$ cat src/rtl/ahblite_cmd_master.sv
// ahblite_cmd_master
//   AHB-Lite initiator that turns a valid/ready command stream into single NONSEQ transfers.
//   One command sits in the address-phase (AP) slot while the previous one is in the
//   data-phase (DP) slot, so back-to-back commands issue with no idle cycles. A two-cycle
//   ERROR response cancels the pending address phase, which is re-driven afterwards.
//
// Ports:
//   HCLK, HRESET          clock, synchronous active-high reset
//   cmd_valid/cmd_ready   command handshake; cmd_write, cmd_size, cmd_addr, cmd_wdata payload
//   rsp_valid             one-cycle pulse per completed transfer, issue order
//   rsp_err, rsp_rdata    ERROR flag and captured read data (0 for writes and errors)
//   busy                  AP or DP slot occupied
//   timeout_err           sticky data-phase wait-state timeout flag
//   HADDR..HWDATA         registered AHB-Lite master outputs
//   HREADY, HRESP, HRDATA slave response mux inputs
//
// Optional feature: define AHBLITE_CMD_MASTER_TIMEOUT_EN to build the wait-state counter;
// otherwise timeout_err is tied to 0.

module ahblite_cmd_master #(
    parameter int unsigned ADDR_W         = 32,
    parameter int unsigned DATA_W         = 32,
    parameter int unsigned TIMEOUT_CYCLES = 256
) (
    input  logic              HCLK,
    input  logic              HRESET,
    input  logic              cmd_valid,
    output logic              cmd_ready,
    input  logic              cmd_write,
    input  logic [1:0]        cmd_size,
    input  logic [ADDR_W-1:0] cmd_addr,
    input  logic [DATA_W-1:0] cmd_wdata,
    output logic              rsp_valid,
    output logic              rsp_err,
    output logic [DATA_W-1:0] rsp_rdata,
    output logic              busy,
    output logic              timeout_err,
    output logic [ADDR_W-1:0] HADDR,
    output logic [1:0]        HTRANS,
    output logic              HWRITE,
    output logic [2:0]        HSIZE,
    output logic [2:0]        HBURST,
    output logic [3:0]        HPROT,
    output logic              HMASTLOCK,
    output logic [DATA_W-1:0] HWDATA,
    input  logic              HREADY,
    input  logic              HRESP,
    input  logic [DATA_W-1:0] HRDATA
);

    localparam logic [1:0] TransIdle   = 2'b00;
    localparam logic [1:0] TransNonseq = 2'b10;

    // Address-phase slot; nonseq_q is low while a held command is cancelled by ERROR
    logic              ap_full_q, ap_full_d;
    logic              nonseq_q, nonseq_d;
    logic              ap_write_q, ap_write_d;
    logic [2:0]        ap_size_q, ap_size_d;
    logic [ADDR_W-1:0] ap_addr_q, ap_addr_d;
    logic [DATA_W-1:0] ap_wdata_q, ap_wdata_d;
    // Data-phase slot
    logic              dp_full_q, dp_full_d;
    logic              dp_write_q, dp_write_d;
    logic [DATA_W-1:0] dp_wdata_q, dp_wdata_d;
    // Response registers
    logic              rsp_valid_q, rsp_valid_d;
    logic              rsp_err_q, rsp_err_d;
    logic [DATA_W-1:0] rsp_rdata_q, rsp_rdata_d;

    logic ap_done, dp_done, err_first, accept;

    assign cmd_ready = !HRESET && (!ap_full_q || (HREADY && !HRESP));

    always_comb begin
        ap_done   = nonseq_q && HREADY && !HRESP;
        dp_done   = dp_full_q && HREADY;
        err_first = dp_full_q && HRESP && !HREADY;
        accept    = cmd_valid && cmd_ready;

        ap_full_d  = ap_full_q;
        ap_write_d = ap_write_q;
        ap_size_d  = ap_size_q;
        ap_addr_d  = ap_addr_q;
        ap_wdata_d = ap_wdata_q;
        dp_full_d  = dp_full_q;
        dp_write_d = dp_write_q;
        dp_wdata_d = dp_wdata_q;

        if (ap_done) begin
            dp_full_d  = 1'b1;
            dp_write_d = ap_write_q;
            dp_wdata_d = ap_wdata_q;
        end else if (dp_done) begin
            dp_full_d = 1'b0;
        end

        // cmd_ready guarantees the AP slot is empty or retiring when a command is accepted
        if (accept) begin
            ap_full_d  = 1'b1;
            ap_write_d = cmd_write;
            ap_size_d  = {1'b0, (cmd_size == 2'd3) ? 2'b10 : cmd_size};
            ap_addr_d  = cmd_addr;
            ap_wdata_d = cmd_wdata;
        end else if (ap_done) begin
            ap_full_d = 1'b0;
        end

        // First ERROR cycle forces IDLE; the held command is re-driven once the error ends
        nonseq_d = ap_full_d && !err_first;

        rsp_valid_d = dp_done;
        rsp_err_d   = dp_done && HRESP;
        rsp_rdata_d = (dp_done && !HRESP && !dp_write_q) ? HRDATA : '0;
    end

    always_ff @(posedge HCLK) begin
        if (HRESET) begin
            ap_full_q   <= 1'b0;
            nonseq_q    <= 1'b0;
            ap_write_q  <= 1'b0;
            ap_size_q   <= 3'b010;
            ap_addr_q   <= '0;
            ap_wdata_q  <= '0;
            dp_full_q   <= 1'b0;
            dp_write_q  <= 1'b0;
            dp_wdata_q  <= '0;
            rsp_valid_q <= 1'b0;
            rsp_err_q   <= 1'b0;
            rsp_rdata_q <= '0;
        end else begin
            ap_full_q   <= ap_full_d;
            nonseq_q    <= nonseq_d;
            ap_write_q  <= ap_write_d;
            ap_size_q   <= ap_size_d;
            ap_addr_q   <= ap_addr_d;
            ap_wdata_q  <= ap_wdata_d;
            dp_full_q   <= dp_full_d;
            dp_write_q  <= dp_write_d;
            dp_wdata_q  <= dp_wdata_d;
            rsp_valid_q <= rsp_valid_d;
            rsp_err_q   <= rsp_err_d;
            rsp_rdata_q <= rsp_rdata_d;
        end
    end

    assign HTRANS    = nonseq_q ? TransNonseq : TransIdle;
    assign HADDR     = ap_addr_q;
    assign HWRITE    = ap_write_q;
    assign HSIZE     = ap_size_q;
    assign HWDATA    = dp_wdata_q;
    assign HBURST    = 3'b000;
    assign HPROT     = 4'b0011;
    assign HMASTLOCK = 1'b0;
    assign rsp_valid = rsp_valid_q;
    assign rsp_err   = rsp_err_q;
    assign rsp_rdata = rsp_rdata_q;
    assign busy      = ap_full_q || dp_full_q;

`ifdef AHBLITE_CMD_MASTER_TIMEOUT_EN
    localparam int unsigned CntW = $clog2(TIMEOUT_CYCLES + 1);

    logic [CntW-1:0] wait_cnt_q;
    logic            timeout_q;

    // Counter saturates at the limit; the flag sets on the edge that reaches it
    always_ff @(posedge HCLK) begin
        if (HRESET) begin
            wait_cnt_q <= '0;
            timeout_q  <= 1'b0;
        end else if (dp_done) begin
            wait_cnt_q <= '0;
        end else if (dp_full_q && !HREADY) begin
            if (wait_cnt_q != CntW'(TIMEOUT_CYCLES)) begin
                wait_cnt_q <= wait_cnt_q + 1'b1;
            end
            if (wait_cnt_q == CntW'(TIMEOUT_CYCLES - 1)) begin
                timeout_q <= 1'b1;
            end
        end
    end

    assign timeout_err = timeout_q;
`else
    // Limit only matters when the counter is built; keep it referenced
    assign timeout_err = 1'b0 & (TIMEOUT_CYCLES == 0);
`endif

endmodule

$ cat config.mk
export PLATFORM = asap7
export DESIGN_NAME = ahblite_cmd_master
export DESIGN_NICKNAME = d
export VERILOG_FILES = /design/src/rtl/ahblite_cmd_master.sv
export SDC_FILE = /design/constraint.sdc
export NUM_CORES = 1
export LEC_CHECK = 0
export CORE_MARGIN = 1
export CORE_UTILIZATION = 35
export CORNER = BC
export DETAILED_ROUTE_END_ITERATION = 8
export DONT_BUFFER_PORTS = 1
export GPL_TIMING_DRIVEN = 0
export PLACE_DENSITY = 0.51
export SETUP_SLACK_MARGIN = 40.0
export SYNTH_ARGS = -nofsm -noshare
export SYNTH_HDL_FRONTEND = slang
export SYNTH_SLANG_ARGS = --single-unit
$ cat constraint.sdc
# times in ps, capacitances in fF
create_clock -name HCLK -period 340 [get_ports HCLK]
set_input_delay 68 -clock HCLK [delete_from_list [all_inputs] [get_ports HCLK]]
set_output_delay 68 -clock HCLK [all_outputs]
set_load 5 [all_outputs]
==> results of run 1 <==
==> layout by cell type, fill, tap and decap left out, drive strengths merged <==
master,instances
CKINVDC,3
OA21,1
DFFHQN,137
AO21,66
NAND2,35
INV,148
NOR2,3
TIELO,9
OA211,100
TIEHI,2
AND4,1
NOR3,1
AND2,35
AND3,3
AOI21,2
BUF,76
OAI21,1
==> synthesized netlist by cell type <==
cell type and number:
AOI21x1 2, NAND2x1 35, BUFx6f 4, AND4x1 1, INVx2 2, AND3x1 3
TIELOx1 1, TIEHIx1 1, DFFHQNx1 137, OA211x2 100, AND2x2 35, AO21x1 66
NOR2x1 3, BUFx3 9, NOR3x1 1, BUFx2 42, OAI21x1 1, OA21x2 1
INVx1 137
==> cell families after synthesis <==
group / synth area share [%]
buffers and inverters: 14.0
and+or+nand+nor: 9.17
AOI/OAI and AO/OA: 23.7
other: 0.116
DFF: 53.0
==> per-layer routing <==
metal	up-vias	wire length (um)	part of all wire (%)
M7	-	0	0
M6	0	0	0
M5	0	165	9.8
M4	146	183	11
M3	345	720	43
M2	2369	623	37
M1	1881	-	-
==> per-stage QoR <==
step                total power, mW  setup WS (ps)  hold WS (ps)  instance area [um^2]  utilization (%)
global route                   1.51           65.7        0.0246                  85.2             39.9
global placement              0.809            120          48.9                  78.9             37.0
detailed placement            0.810            119          49.2                  78.9             37.0
floorplan                     0.795            135          47.6                  75.8                -
CTS                            1.48           69.9         0.686                  85.1             39.9
finish                         1.47           76.2          4.25                  85.2             39.9
==> power by group through the flow <==
| stage | clock, mW | sequential, mW | combinational (mW) |
|---|---|---|---|
| floorplan | 0 | 0.674 | 0.121 |
| global placement | 0 | 0.675 | 0.134 |
| detailed placement | 0 | 0.675 | 0.135 |
| CTS | 0.689 | 0.656 | 0.136 |
| global route | 0.708 | 0.657 | 0.141 |
| finish | 0.678 | 0.656 | 0.134 |
==> worst max path at each step <==
stage | startpoint | endpoint | slack (ps)
3_5_place_dp | HRESP | cmd_ready | 119
2_1_floorplan | HRESP | cmd_ready | 135
4_1_cts | ap_full_q | cmd_ready | 70
5_1_grt | ap_full_q | cmd_ready | 66
6_report | ap_full_q | cmd_ready | 76
3_3_place_gp | HRESP | cmd_ready | 120
==> state kept, by name, summed over array words and instances, names as in the netlist <==
| name | flops |
|---|---|
| HADDR | 32 |
| HWDATA | 32 |
| ap_wdata_q | 32 |
| rsp_rdata | 32 |
| HSIZE | 2 |
| HWRITE | 1 |
| ap_full_q | 1 |
| dp_full_q | 1 |
| dp_write_q | 1 |
| nonseq_q | 1 |
| rsp_err | 1 |
| rsp_valid | 1 |
==> area by class of cell <==
cell class	count	share of cell area (%)
buffer	55	5.20
clock buffer	20	5.12
clock inverter	12	2.19
inverter	139	7.17
multi-input combinational	248	29.1
sequential	137	46.9
tap	108	3.70
tie	11	0.565
timing repair buffer	1	0.0855
==> what timing repair did <==
action	4_1_cts	5_1_grt
hold buffers	0	1
resized for setup	0	0
hold endpoints to repair	0	1
endpoints found under the setup margin	0	0
==> metrics.log, run 1 <==
[metrics] Iter 0 DRT Violations: 114
[metrics] number of global-route vias before repair: 4,640
[metrics] number of rows created at floorplan: 54
[metrics] worst-case clock buffer depth: 2
[metrics] Synth Cell Area: 75.4 um^2
[metrics] sequential power share: 44.7%
[metrics] combinational cell fraction of total power: 9.2%
[metrics] Slew @ Worst Pin: 46.3 ps
[metrics] M3 Resource Use GR: 13.3%
[metrics] Max FO, Critical Path: 10
[metrics] number of nets still failing antenna checks after routing: 0
[metrics] critical path's slowest cell: DFFHQNx1
[metrics] cell count of the worst reg-to-reg path: 5
[metrics] maximum single-stage delay on the critical path: 47 ps
[metrics] Fin. Hold Viols: 0
[metrics] CP delay by family, top: flip-flops
[metrics] sequential area share after synthesis: 53.0%
[metrics] Max transition margin: 85.5%
[metrics] Initial DRT Pass Iterations: 4
[metrics] die extent in y: 16.7 um
[metrics] leakage component of the power: 55.7 nW
[metrics] signal arrival time at the worst endpoint: 196 ps
[metrics] source-to-sink clock delay at the later pin of the worst-skew pair: 62 ps
[metrics] Most Used Layer, Global Route: M2
[metrics] pin count of the biggest net entering global routing: 17
[metrics] root buf cell: BUFx4
[metrics] Highest Clock Rate: 3790 MHz
[metrics] HPWL reported at the end of detailed placement: 1.30 mm
[metrics] power share of the clock group: 46.2%
[metrics] area used by multi-input combinational logic: 24.8 um^2
[metrics] Net Switching: 0.388 mW
[metrics] launching element type of the critical path: register
[metrics] first-pass GRT wire length: 2.55 mm
[metrics] endpoint of the worst-slack reg-to-reg timing path: ap_wdata_q[11]
[metrics] number of setup violations in the final report: 0
[metrics] worst reg2reg setup slack: 170 ps
[metrics] mean area per synthesized cell: 0.130 um^2
[metrics] max_cap viols: 0
[metrics] Syn. warnings: 1
[metrics] worst min-delay path category: input pin to register
[metrics] Mapped Cells: 581
[metrics] number of top-level design ports: 219
[metrics] mean number of vias per cell: 6.49
[metrics] floorplan core area: 213 um^2
[metrics] Post-CTS Setup Repair Bufs: 0
[metrics] Crit. End Element: output pin
[metrics] unrepaired setup endpoints after global routing: false
[metrics] cell count of the worst hold path: 1
[metrics] wire per inst: 2.31 um
[metrics] count of buffering cells on the critical path with inverters included: 1
[metrics] cell internal power dissipation: 1.08 mW
[metrics] end point of the most critical hold path: rsp_rdata[28]
[metrics] count of antenna diodes in the layout: 0
[metrics] Total Routed Length: 1.69 mm
[metrics] M2 capacity usage during global routing: 14.8%
[metrics] global router's overall resource usage: 7.38%
[metrics] clock edge transition at the registers on the reported setup and hold paths: 15 ps
[metrics] post-synthesis cell type with the largest combined area: DFFHQNx1
[metrics] Unique masters post-synth: 19
[metrics] Synth-to-Final Area Change: 13.1%
[metrics] source of the worst register-to-register timing path: ap_full_q
[metrics] number of nets in the final layout: 714
[metrics] Port Buffers: 0
[metrics] number of cells on the critical path: 3
[metrics] DRC errors left: 0
[metrics] Final Max Slew Viols: 0
[metrics] Sink Count: 137
[metrics] P per Cell Area: 17,200 nW/um^2
[metrics] TritonCTS clock tree: done
[metrics] cells taking the most area after synthesis: DFFHQNx1, OA211x2, INVx1
[metrics] post-synthesis register bit count: 137
[metrics] outcome: finished, final reports clean
[metrics] initial standard-cell utilization of the core: 35.3%
[metrics] die footprint: 278 um^2
[metrics] placer's final routability congestion estimate: 0.530
[metrics] number of CTS-inserted buffers: 17
[metrics] share of total power consumed by net switching: 26.4%
[metrics] Placed Instances: 698
[metrics] Synth top area share: 53.0%
[metrics] cells traversed along the worst timing path: AOI21x1 -> BUFx2 -> NOR2x1
[metrics] maximum level of the CTS H-tree: 4
[metrics] crit share post-route: 77.6%
[metrics] Clock Skew: 4.06 ps
[metrics] footprint of the flip-flops and latches: 39.9 um^2
[metrics] Vias: 4,741
[metrics] critical path start-end classification: register to output pin
[metrics] fraction of final layout cells sized beyond drive strength 1: 36.3%
[metrics] Min Clock Period, post-route: 264 ps
[metrics] total negative slack for setup checks: 0 ps
[metrics] start point of the worst hold path: HRDATA[28]
[metrics] Data required, critical path: 272 ps
[metrics] routing usage on M4: 4.15%
[metrics] number of fill cells in the layout: 1,055
[metrics] Max rail drop VDD: 0.00475 V
[metrics] die extent in x: 16.7 um
[metrics] sum of overflow across all layers after global routing: 0
[metrics] Non-Filler Instances: 731
Note: power is estimated with default switching activity, not from simulation.
==> run 2: changes to the inputs <==
==> constraint.sdc (replaced) <==
# times in ps, capacitances in fF
create_clock -name HCLK -period 260 [get_ports HCLK]
set_input_delay 52 -clock HCLK [delete_from_list [all_inputs] [get_ports HCLK]]
set_output_delay 52 -clock HCLK [all_outputs]
set_load 5 [all_outputs]
==> metrics.log, run 2 (synthesis gave the netlist of run 1 again) <==
[metrics] outcome: finished, final reports clean
[metrics] count of antenna diodes in the layout: 0
[metrics] Fin. Hold Viols: 0
[metrics] die footprint: 278 um^2
[metrics] initial standard-cell utilization of the core: 35.3%
[metrics] Crit. End Element: output pin
[metrics] mean number of vias per cell: 6.20
[metrics] Final Max Slew Viols: 0
[metrics] die extent in y: 16.7 um
[metrics] launching element type of the critical path: register
[metrics] Placed Instances: 698
[metrics] placer's final routability congestion estimate: 0.530
[metrics] end point of the most critical hold path: ap_wdata_q[3]
[metrics] worst reg2reg setup slack: 94 ps
[metrics] global router's overall resource usage: 7.89%
[metrics] Port Buffers: 0
[metrics] number of CTS-inserted buffers: 17
[metrics] worst path setup slack after routing: 48.8 ps
[metrics] number of nets in the final layout: 877
[metrics] die extent in x: 16.7 um
[metrics] DRC errors left: 0
[metrics] root buf cell: BUFx4
[metrics] maximum level of the CTS H-tree: 4
[metrics] max_cap viols: 0
[metrics] area used by multi-input combinational logic: 24.9 um^2
[metrics] number of fill cells in the layout: 1,038
[metrics] post-layout total power: 1.97 mW
[metrics] Data required, critical path: 208 ps
[metrics] Clock Skew: 4.01 ps
[metrics] tightest hold margin: 3.22 ps
[metrics] clock edge transition at the registers on the reported setup and hold paths: 13 ps
[metrics] number of rows created at floorplan: 54
[metrics] Iter 0 DRT Violations: 103
[metrics] Sink Count: 137
[metrics] worst min-delay path category: input pin to register
[metrics] P per Cell Area: 20,300 nW/um^2
[metrics] utilization of the core after routing: 45.6%
[metrics] first-pass GRT wire length: 2.76 mm
[metrics] most common cell after layout, fill and taps aside: BUFx2
[metrics] Place WS: 71.2 ps
[metrics] Max rail drop VDD: 0.00622 V
[metrics] Highest Clock Rate: 4730 MHz
[metrics] number of nets still failing antenna checks after routing: 0
[metrics] top library cells by usage in the layout, fill and taps aside: BUFx2, DFFHQNx1, INVx1
[metrics] total negative slack for setup checks: 0 ps
[metrics] number of setup violations in the final report: 0
[metrics] crit share post-route: 81.2%
[metrics] fraction of final layout cells sized beyond drive strength 1: 49.6%
[metrics] post-route cell area: 97.2 um^2
[metrics] endpoint of the worst-slack reg-to-reg timing path: HADDR[2]
[metrics] start point of the worst hold path: cmd_wdata[3]
[metrics] HPWL reported at the end of detailed placement: 1.30 mm
[metrics] Slew @ Worst Pin: 46.1 ps
[metrics] TritonCTS clock tree: done
[metrics] Min Clock Period, post-route: 211 ps
[metrics] Non-Filler Instances: 894
[metrics] Total Routed Length: 1.81 mm
[metrics] sum of overflow across all layers after global routing: 0
[metrics] signal arrival time at the worst endpoint: 159 ps
[metrics] Initial DRT Pass Iterations: 6
[metrics] worst-case clock buffer depth: 2
[metrics] cell count of the worst reg-to-reg path: 6
[metrics] unrepaired setup endpoints after global routing: false
[metrics] pin count of the biggest net entering global routing: 17
[metrics] number of top-level design ports: 219
[metrics] cell count of the worst hold path: 2
[metrics] source of the worst register-to-register timing path: ap_full_q
[metrics] number of global-route vias before repair: 5,420
[metrics] critical path start-end classification: register to output pin
[metrics] wire per inst: 2.02 um
[metrics] Max transition margin: 85.6%
[metrics] Synth-to-Final Area Change: 29.0%
[metrics] leakage component of the power: 63.8 nW
[metrics] Max FO, Critical Path: 10
[metrics] Vias: 5,547
[metrics] instance area after placement: 78.9 um^2
[metrics] source-to-sink clock delay at the later pin of the worst-skew pair: 62 ps
[metrics] footprint of the flip-flops and latches: 39.9 um^2
[metrics] floorplan core area: 213 um^2
-- run 2: cell count changes in the layout (fill, tap and decap cells not counted) --
| cell | previous run | this run |
|---|---|---|
| BUFx2 | 43 | 203 |
| BUFx3 | 9 | 12 |
| NOR2x1 | 3 | 2 |
| NOR2x2 | 0 | 1 |
-- run 2: how the worst max path moves through the flow --
stage,from,to,slack [ps],cells after the start
2_1_floorplan,HRESP,cmd_ready,87,4
3_3_place_gp,HRESP,cmd_ready,72,4
3_5_place_dp,HRESP,cmd_ready,71,4
4_1_cts,ap_full_q,cmd_ready,43,3
5_1_grt,ap_full_q,cmd_ready,40,3
6_report,ap_full_q,cmd_ready,49,3
-- run 2: power by group --
part           switching (mW)  total [mW]  internal (mW)
Sequential             0.0156       0.858          0.842
Clock                   0.379       0.889          0.510
Combinational           0.128       0.224         0.0960
-- run 2: what timing repair did --
item	CTS	global route
resized for setup	2	0
setup buffers	2	0
endpoints found under the hold margin	102	24
endpoints found under the setup margin	1	0
hold buffers	138	24
-- run 2: per-layer routing --
| layer | track usage (%) | routed length [um] | vias to the layer above |
|---|---|---|---|
| M1 | - | - | 2207 |
| M2 | 16.1 | 660 | 2779 |
| M3 | 15.6 | 844 | 411 |
| M4 | 3.74 | 187 | 150 |
| M5 | 3.25 | 115 | 0 |
| M6 | 0 | 0 | 0 |
| M7 | 0 | 0 | - |
-- run 2: layout make-up --
type                       count  share of cell area, %
buffer                        55                   4.57
tap                          108                   3.24
timing repair buffer         164                   12.3
clock inverter                12                   1.92
tie                           11                  0.495
sequential                   137                   41.1
multi-input combinational    248                   25.6
clock buffer                  20                   4.48
inverter                     139                   6.28
-- run 2: worst max-delay path, stage by stage (launching register included) --
cell and delay, ps:
DFFHQNx1 41, AOI21x1 15, BUFx3 23, NOR2x2 16
